`src/rtl/ssp_tx_engine.sv`:
```
// SSP master transmit engine: FWFT FIFO pop, TI-style frame pulse, CLK_DIV divider.
// Optional SSP_TX_LSB_FIRST_EN adds a LSB_FIRST input selecting LSB-first shifting.
module ssp_tx_engine #(
  parameter int WORD_SIZE = 8,
  parameter int CLK_DIV   = 2
) (
  input  logic                 PCLK,
  input  logic                 CLEAR,
  input  logic                 TX_ENABLE,
  input  logic [WORD_SIZE-1:0] TxData,
  input  logic                 FIFOEmpty,
`ifdef SSP_TX_LSB_FIRST_EN
  input  logic                 LSB_FIRST,
`endif
  output logic                 read,
  output logic                 SSPCLKOUT,
  output logic                 SSPFSSOUT,
  output logic                 SSPTXD,
  output logic                 SSPOE_B,
  output logic                 BUSY
);

  localparam int HALF = CLK_DIV / 2;
  localparam int CW   = (HALF > 1) ? $clog2(HALF) : 1;
  localparam int BW   = $clog2(WORD_SIZE);

  typedef enum logic [1:0] {
    S_IDLE,
    S_FSS,
    S_SHIFT
  } state_t;

  state_t               state_q, state_d;
  logic [CW-1:0]        cnt_q;
  logic                 sclk_q;
  logic                 read_q, read_d;
  logic                 fss_q, fss_d;
  logic [WORD_SIZE-1:0] hold_q, hold_d;
  logic [WORD_SIZE-1:0] shift_q, shift_d;
  logic [BW-1:0]        bitcnt_q, bitcnt_d;
  logic                 rise_tick;
  logic                 more;
  logic                 txbit;

`ifdef SSP_TX_LSB_FIRST_EN
  logic                 lsb_q, lsb_d;
`endif

  assign rise_tick = (cnt_q == CW'(HALF - 1)) && !sclk_q;
  assign more      = !FIFOEmpty && TX_ENABLE;

  always_ff @(posedge PCLK) begin
    if (CLEAR) begin
      cnt_q  <= '0;
      sclk_q <= 1'b0;
    end else if (cnt_q == CW'(HALF - 1)) begin
      cnt_q  <= '0;
      sclk_q <= !sclk_q;
    end else begin
      cnt_q  <= cnt_q + CW'(1);
    end
  end

  always_ff @(posedge PCLK) begin
    if (CLEAR) begin
      state_q  <= S_IDLE;
      read_q   <= 1'b0;
      fss_q    <= 1'b0;
      hold_q   <= '0;
      shift_q  <= '0;
      bitcnt_q <= '0;
`ifdef SSP_TX_LSB_FIRST_EN
      lsb_q    <= 1'b0;
`endif
    end else begin
      state_q  <= state_d;
      read_q   <= read_d;
      fss_q    <= fss_d;
      hold_q   <= hold_d;
      shift_q  <= shift_d;
      bitcnt_q <= bitcnt_d;
`ifdef SSP_TX_LSB_FIRST_EN
      lsb_q    <= lsb_d;
`endif
    end
  end

  always_comb begin
    state_d  = state_q;
    read_d   = 1'b0;
    fss_d    = fss_q;
    hold_d   = read_q ? TxData : hold_q;
    shift_d  = shift_q;
    bitcnt_d = bitcnt_q;
`ifdef SSP_TX_LSB_FIRST_EN
    lsb_d    = lsb_q;
`endif
    if (rise_tick) begin
      case (state_q)
        S_IDLE: begin
          if (more) begin
            state_d = S_FSS;
            read_d  = 1'b1;
          end
        end
        S_FSS: begin
          state_d  = S_SHIFT;
          shift_d  = hold_q;
          bitcnt_d = BW'(WORD_SIZE - 1);
`ifdef SSP_TX_LSB_FIRST_EN
          lsb_d    = LSB_FIRST;
`endif
        end
        S_SHIFT: begin
          if (bitcnt_q == '0) begin
            if (fss_q) begin
              // next word already captured: reload without a gap
              fss_d    = 1'b0;
              shift_d  = hold_q;
              bitcnt_d = BW'(WORD_SIZE - 1);
`ifdef SSP_TX_LSB_FIRST_EN
              lsb_d    = LSB_FIRST;
`endif
            end else begin
              state_d = S_IDLE;
            end
          end else begin
`ifdef SSP_TX_LSB_FIRST_EN
            shift_d = lsb_q ? (shift_q >> 1) : (shift_q << 1);
`else
            shift_d = shift_q << 1;
`endif
            bitcnt_d = bitcnt_q - BW'(1);
            if (bitcnt_q == BW'(1)) begin
              fss_d  = more;
              read_d = more;
            end
          end
        end
        default: state_d = S_IDLE;
      endcase
    end
  end

`ifdef SSP_TX_LSB_FIRST_EN
  assign txbit = lsb_q ? shift_q[0] : shift_q[WORD_SIZE-1];
`else
  assign txbit = shift_q[WORD_SIZE-1];
`endif

  assign read      = read_q;
  assign SSPCLKOUT = sclk_q;
  assign SSPTXD    = (state_q == S_SHIFT) && txbit;
  assign SSPOE_B   = (state_q != S_SHIFT);
  assign SSPFSSOUT = (state_q == S_FSS) ||
                     ((state_q == S_SHIFT) && fss_q);
  assign BUSY      = (state_q != S_IDLE);

endmodule
```
`config.mk`:
```
export PLATFORM = asap7
export DESIGN_NAME = ssp_tx_engine
export DESIGN_NICKNAME = d
export VERILOG_FILES = /design/src/rtl/ssp_tx_engine.sv
export SDC_FILE = /design/constraint.sdc
export NUM_CORES = 1
export LEC_CHECK = 0
export ABC_AREA = 1
export ABC_CLOCK_PERIOD_IN_PS = 450
export BUFFER_PORTS_ARGS = -buffer_cell BUFx2_ASAP7_75t_R
export CORE_MARGIN = 0.5
export CORE_UTILIZATION = 58
export CORNER = WC
export DETAILED_ROUTE_END_ITERATION = 16
export PLACE_DENSITY = 0.81
export SKIP_CTS_REPAIR_TIMING = 1
export SYNTH_ARGS = -nofsm -noshare
export SYNTH_HDL_FRONTEND = slang
export SYNTH_SLANG_ARGS = --single-unit
```
`constraint.sdc`:
```
# times in ps, capacitances in fF
create_clock -name PCLK -period 450 [get_ports PCLK]
set_input_delay 90 -clock PCLK [delete_from_list [all_inputs] [get_ports PCLK]]
set_output_delay 90 -clock PCLK [all_outputs]
set_load 2 [all_outputs]
```
==> flow_summary.toml, run 1 <==
[status]
status = "finished clean"

[sta]
slew_headroom_pct = 36.68
timing.setup.tns_ps = 0
whs_ps = 39.54
hold_viol = 0
slew_violations = 0
post-route-period-util_pct = 96.59
setup_ws_ps = 15.35
finalSetupViolations = 0
max_freq_mhz = 2301
rsz0062_at_grt = "no"
skew_ps = 7.991
finalCriticalPeriod_ps = 434.7
tightestPinTransition_ps = 202.6

[detailed_routing]
num_vias = 1334
antenna_left = 0
routedWlPerCell_um = 1.349
drt-initial-drc-count = 38
drt_wl_total_um = 309
viasPerCell = 5.825
dr.pass1.iters = 2
drcViolationCount = 0

[clocking]
clock_latency_ps = 75
htree_levels = 1
cts_max_path_buffers = 2
clock_sinks = 25
cts_buffers = 3
cts_tree = "done"
clk_pin_slew_ps = 67
cts-root-buf = "BUFx2"

[placed_design]
post-place-ws_ps = 47.70
placed_cell_area_um2 = 22.91
dp.cells = 225
port_buffers = 17
dp_hpwl_um = 240
globalplace.congestion = 0.4721

[cells_and_area]
diodes = 0
final_area_um2 = 23.21
fin_cells = 229
multi_input_area_um2 = 11.50
area_delta_synth_final_pct = 9.793
final_common_cell = "NAND2x1"
nFillCells = 208
drive_gt1_share_pct = 30.81
nNetsFinal = 198
seq_area_um2 = 7.305
layout_common_cells = "NAND2x1, INVx1, DFFHQNx1, BUFx2, OA21x2"

[synthesis]
netlist.top_cell.by_area = "DFFHQNx1"
synth_top_area_share_pct = 34.48
syn_avg_cell_area_um2 = 0.1258
synth-seq-cells = 25
syn-cell-area_um2 = 21.14
synthTopCellsByArea = "DFFHQNx1, NAND2x1, OA21x2"
ys.warnings.count = 1
synth_cell_types = 25
synth_nets = 180
synth_cells = 168
synth_seq_area_share_pct = 34.48

[global_route]
overflow = 0
m3_usage_pct = 18.81
gr-max-usage-layer = "M2"
grt_pass1_wl_um = 546
gr-usage-m2_pct = 19.10
globalRouteTotalUtil_pct = 8.858
use_m4_pct = 2.027
grt_pass1_vias = 1347
grt_max_degree = 14

[worst_hold_path]
hold_start = "CLEAR"
holdCritPathClass = "primary input to flip-flop"

[floorplan]
start_util_pct = 59.38
core_um2 = 35.60
boundaryPins = 18
fp.dieW_um = 7.037
row_count = 22
die_y_um = 7.037
die_area_um2 = 49.52

[critical_path]
reg2reg_from = "state_q[1]$_SDFFE_PP0P_"
arrival_ps = 345
worstSetupStartpointType = "flip-flop"
crit_start = "state_q[1]$_SDFFE_PP0P_"
rrSetupSlack_ps = 35
critical_path_class = "flip-flop to primary output"
cp_max_fo = 5
endpoint_kind = "primary output"
crit_required_ps = 360

[pwr]
irDropWorstVdd_mv = 1.517
power_density_nw_per_um2 = 4293
leakagePower_nw = 277.2

[run]
max_cap_violations = 0
[critical path, stage by stage (launching register included)]
cell      delay, ps
DFFHQNx1        136
INVx4            32
NAND2x2          34
OAI21x1          28
BUFx2            40
[Yosys cell counts, drive strengths merged]
cell    instances
OA21           16
NAND3           9
AOI211          1
INV            27
NAND2          27
TIELO           1
AO21            1
BUF             8
DFFHQN         25
OR2             1
AOI21           9
AND3            3
OAI21          14
NOR2           21
AND2            3
OR3             1
OA211           1
[per-layer routing]
layer | share of wire [%] | wire length [um] | up-vias
M3 | 51 | 159 | 52
M2 | 39 | 120 | 706
M1 | - | - | 557
M4 | 5.8 | 18 | 19
M6 | 0 | 0 | 0
M5 | 3.2 | 10 | 0
M7 | 0 | 0 | -
[where the power goes]
part | total, W | leakage (nW) | internal [W] | switching (W)
logic | 0.0000201 | 208 | 0.00000752 | 0.0000123
registers | 0.0000572 | 65.6 | 0.0000550 | 0.00000210
clock network | 0.0000224 | 3.77 | 0.00000708 | 0.0000153
[flip-flops by register name, summed over array words and instances (netlist names)]
name,flops
SSPCLKOUT,1
bitcnt_q,3
cnt_q,1
fss_q,1
hold_q,8
read,1
shift_q,8
state_q,2
[final timing paths]
| kind | endpoint | cells past startpoint |
|---|---|---|
| min reg2reg | hold_q[5]$_SDFFE_PP0P_ | 2 |
| max reg2reg | shift_q[3]$_SDFFE_PP0P_ | 7 |
| max | SSPFSSOUT | 4 |
| min | fss_q$_SDFFE_PP0P_ | 2 |
[cells by family (layout without fill, tap and decap cells)]
group,Yosys count,in the layout,synth area share (%)
compound gates,42,42,22.21
buf+inv,35,52,10.90
flops,25,25,34.48
other cells,1,1,0.2069
simple gates,65,65,32.21
[final cells by class]
type,instances,area share [%]
well taps,44,5.528
repair buffers,21,6.658
flip-flops and latches,25,31.47
inverters,27,5.339
multi-input cells,107,49.56
clock buffers,4,1.256
tie cells,1,0.1884
[through the flow]
step | power (W) | utilization (%)
6_report | 0.00009965 | 65.19
5_1_grt | 0.0001023 | 65.19
4_1_cts | 0.00009974 | 65.15
3_5_place_dp | 0.00007942 | 64.33
3_3_place_gp | 0.00007888 | 64.33
2_1_floorplan | 0.00007727 | -
No activity file was read; power rests on OpenSTA's default activity.
==> run 2: changes to the inputs <==
ABC_AREA = unset   (was 1)
CORE_UTILIZATION = 57   (was 58)
==> flow_summary.toml, run 2 <==
[synthesis]
async_reset_ff_share_pct = 0
syn-cell-area_um2 = 19.44
synth_commonest_cells = "NAND2x1, DFFHQNx1, BUFx2"
synthFlopType = "DFFHQNx1"
netlist.top_cell.by_area = "DFFHQNx1"
ys.warnings.count = 1
syn_avg_cell_area_um2 = 0.1254
synth_nets = 167
synth-seq-cells = 25
synth_top_area_share_pct = 37.51
synth_cells = 155
synth_cell_types = 31
synth_seq_area_share_pct = 37.51
synthTopCellsByArea = "DFFHQNx1, NAND2x1, OA211x2"
synth_most_common_cell = "NAND2x1"

[sta]
slew_violations = 0
setup_ws_ps = 23.93
rsz0062_at_grt = "no"
hold_viol = 0
max_freq_mhz = 2347
tightestPinTransition_ps = 110.3
timing.setup.tns_ps = 0
slew_headroom_pct = 65.54
skew_ps = 6.376
finalSetupViolations = 0
whs_ps = 45.66
post-route-period-util_pct = 94.68
finalCriticalPeriod_ps = 426.1

[clocking]
clock_latency_ps = 73
clock_sinks = 25
cts-root-buf = "BUFx2"
htree_levels = 1
cts_max_path_buffers = 2
cts_buffers = 3
cts_tree = "done"
clk_pin_slew_ps = 62

[pwr]
power_density_nw_per_um2 = 4196
finalPower_w = 0.00008607
leakagePower_nw = 258.5
irDropWorstVdd_mv = 2.534

[worst_hold_path]
holdCritPathClass = "primary input to flip-flop"

[detailed_routing]
num_vias = 1266
wl_m3_um = 135
dr.pass1.iters = 3
wl_m2_um = 120
viasPerCell = 6.394
wl_m4_um = 19
drcViolationCount = 0
drt_wl_total_um = 282
antenna_left = 0
routedWlPerCell_um = 1.424
drt-initial-drc-count = 36

[critical_path]
rrSetupSlack_ps = 95
critical_path_class = "flip-flop to primary output"
crit_required_ps = 360
arrival_ps = 336
endpoint_kind = "primary output"
worstSetupStartpointType = "flip-flop"
cp_max_fo = 5

[cells_and_area]
layout_common_cells = "NAND2x1, BUFx2, DFFHQNx1"
area_delta_synth_final_pct = 5.552
reg_top3 = "hold_q (8), shift_q (8), bitcnt_q (3)"
nNetsFinal = 169
diodes = 0
fin_cells = 198
drive_gt1_share_pct = 37.18

[global_route]
overflow = 0
grt_max_degree = 17
grt_pass1_wl_um = 490
grt_pass1_vias = 1210
globalRouteTotalUtil_pct = 8.627

[placed_design]
port_buffers = 17
dp.cells = 192
dp_hpwl_um = 212.4
post-place-ws_ps = 103.2
globalplace.congestion = 0.4818

[floorplan]
die_y_um = 6.839
start_util_pct = 59.32
die_area_um2 = 46.77
row_count = 21
boundaryPins = 18
fp.dieW_um = 6.839
core_um2 = 32.76

[status]
status = "finished clean"

[run]
max_cap_violations = 0
==> run 2: cell count changes in the layout (fill, tap and decap cells not counted), moves of 5 or more <==
cell     delta
NOR2x2      -7
AO32x1      +7
OA211x2    +13
NAND3x1     -9
OA21x2     -10
NOR2x1      -5
OAI21x1    -12
AOI21x1     -8
INVx1      -14
==> run 2: area by class of cell <==
type	count	area, um^2
repair buffers	22	1.604
clock buffers	4	0.2916
multi-input cells	92	9.506
well taps	42	1.225
inverters	12	0.5540
flip-flops and latches	25	7.290
fillers	200	12.25
tie cells	1	0.04374
==> run 2: cells by family after synthesis <==
logic type | Yosys count | share of synthesized area, %
AOI/OAI and AO/OA | 36 | 22.51
and+or+nand+nor | 55 | 25.58
xor gates and xnor gates | 1 | 0.8252
DFF | 25 | 37.51
other | 1 | 0.2251
buffers and inverters | 37 | 13.35
==> run 2: layer usage <==
metal | part of all wire (%) | track usage [%]
M7 | 0 | 0
M6 | 0 | 0
M5 | 2.5 | 2.997
M4 | 6.7 | 1.815
M3 | 48 | 16.46
M2 | 43 | 21.17
==> run 2: through the flow <==
stage	area, um^2	utilization (%)
3_5_place_dp	20.08	61.28
4_1_cts	20.37	62.17
2_1_floorplan	19.44	-
3_3_place_gp	20.08	61.28
6_report	20.51	62.62
5_1_grt	20.51	62.62
==> run 2: power by group <==
| group | leakage [nW] | internal [W] | switching, W |
|---|---|---|---|
| Clock | 3.77 | 0.00000707 | 0.0000148 |
| Combinational | 190 | 0.00000485 | 0.00000506 |
| Sequential | 64.4 | 0.0000529 | 0.00000112 |
==> run 2: critical path: stages, from the launching register on <==
cell and delay [ps]:
DFFHQNx1 94, INVx1 37, AND2x2 45, INVx1 29
OAI21x1 22, BUFx2 37
==> run 2: path summary, 6_finish.rpt <==
path / cells after the start / startpoint / endpoint
max: 5 / state_q[1]$_SDFFE_PP0P_ / SSPFSSOUT
max reg2reg: 4 / bitcnt_q[0]$_SDFFE_PP0P_ / shift_q[5]$_SDFFE_PP0P_
min: 2 / CLEAR / bitcnt_q[2]$_SDFFE_PP0P_
min reg2reg: 1 / bitcnt_q[2]$_SDFFE_PP0P_ / bitcnt_q[2]$_SDFFE_PP0P_
==> run 3: changes to the inputs <==
==> constraint.sdc (replaced) <==
# times in ps, capacitances in fF
create_clock -name PCLK -period 450 [get_ports PCLK]
set_input_delay 45 -clock PCLK [delete_from_list [all_inputs] [get_ports PCLK]]
set_output_delay 45 -clock PCLK [all_outputs]
set_load 2 [all_outputs]
==> flow_summary.toml, run 3 (same netlist as run 2, synthesis figures left out) <==
[critical_path]
cp_max_fo = 7
path_cells = "AND2x2 > INVx1 > NOR2x1 > BUFx2"
cpLargestDelayFamily = "flip-flops"
endpoint_kind = "primary output"
critical_path_class = "flip-flop to primary output"
crit_required_ps = 405
cpPeakStageDelay_ps = 129
arrival_ps = 350
worst-path-buf-inv = 2
worstSetupStartpointType = "flip-flop"
crit_path_top_delay_cell = "DFFHQNx1"

[sta]
skew_ps = 7.450
max_freq_mhz = 2529
finalCriticalPeriod_ps = 395.5
hold_viol = 0
setup_ws_ps = 54.51
timing.setup.tns_ps = 0
rsz0062_at_grt = "no"
slew_headroom_pct = 39.18
slew_violations = 0
finalSetupViolations = 0
post-route-period-util_pct = 87.89
tightestPinTransition_ps = 194.6

[cells_and_area]
final_common_cell = "NAND2x1"
diodes = 0
nNetsFinal = 167
fin_util_pct = 62.17
drive_gt1_share_pct = 36.36
layout_common_cells = "NAND2x1, DFFHQNx1, BUFx2"
area_delta_synth_final_pct = 4.802
reg_top3 = "hold_q (8), shift_q (8), bitcnt_q (3)"

[run]
max_cap_violations = 0

[detailed_routing]
drcViolationCount = 0
drt-initial-drc-count = 51
antenna_left = 0
drt_wl_total_um = 281
routedWlPerCell_um = 1.434
num_vias = 1256
viasPerCell = 6.408
dr.pass1.iters = 2

[global_route]
grt_pass1_vias = 1165
gr-max-usage-layer = "M2"
use_m4_pct = 2.292
grt_pass1_wl_um = 469
m3_usage_pct = 15.65
globalRouteTotalUtil_pct = 8.250
gr-usage-m2_pct = 19.68
grt_max_degree = 17
overflow = 0

[placed_design]
post-place-ws_ps = 108.1
globalplace.congestion = 0.4781
dp_hpwl_um = 208.7
port_buffers = 17

[clocking]
clock_sinks = 25
cts-root-buf = "BUFx2"
cts_max_path_buffers = 2
htree_levels = 1
cts_buffers = 3
clk_pin_slew_ps = 62
cts_tree = "done"
clock_latency_ps = 73

[floorplan]
fp.dieW_um = 6.839
row_count = 21
boundaryPins = 18
core_um2 = 32.76
die_area_um2 = 46.77
start_util_pct = 59.32
die_y_um = 6.839

[status]
status = "finished clean"

[pwr]
leakagePower_nw = 255.3
irDropWorstVdd_mv = 3.060
power_density_nw_per_um2 = 4217

[worst_hold_path]
holdCritPathClass = "primary input to flip-flop"
## run 3: per-layer routing
metal / vias to the layer above / routed length, um
M2: 656 / 113
M6: 0 / 0
M4: 10 / 26
M7: - / 0
M5: 0 / 6
M1: 512 / -
M3: 78 / 135
## run 3: metrics by stage
step	area, um^2	cells	hold slack, ps	power [W]
2_1_floorplan	19.44	155	71.13	0.00006452
3_3_place_gp	20.00	191	91.05	0.00006601
3_5_place_dp	20.00	191	92.68	0.00006612
4_1_cts	20.30	195	-1.371	0.00008629
5_1_grt	20.37	196	4.754	0.00008807
6_report	20.37	196	9.214	0.00008588
## run 3: final timing paths
kind	startpoint	end	slack [ps]	depth (start not counted)
setup / recovery	state_q[0]$_SDFFE_PP0P_	SSPTXD	55	4
hold / removal	TxData[5]	hold_q[5]$_SDFFE_PP0P_	9	2
setup reg to reg	bitcnt_q[0]$_SDFFE_PP0P_	shift_q[7]$_SDFFE_PP0P_	97	4
hold reg to reg	bitcnt_q[2]$_SDFFE_PP0P_	bitcnt_q[2]$_SDFFE_PP0P_	105	1
## run 3: area by class of cell
class	instances	area (um^2)
Timing Repair Buffer	20	1.458
Tap cell	42	1.225
Tie cell	1	0.04374
Inverter	12	0.5540
Multi-Input combinational cell	92	9.506
Fill cell	165	12.39
Clock buffer	4	0.2916
Sequential cell	25	7.290
## run 3: worst reg2reg max path: stages (launching register included)
cell and delay [ps]:
DFFHQNx1 126, AND4x2 71, NOR3x1 34, OA211x2 70, AO32x1 53
## run 3: where the power goes
part	leakage (nW)	internal, W	total (W)	switching [W]
combinational	187	0.00000480	0.00000971	0.00000472
clock	3.77	0.00000707	0.0000218	0.0000147
sequential	64.4	0.0000529	0.0000544	0.00000143
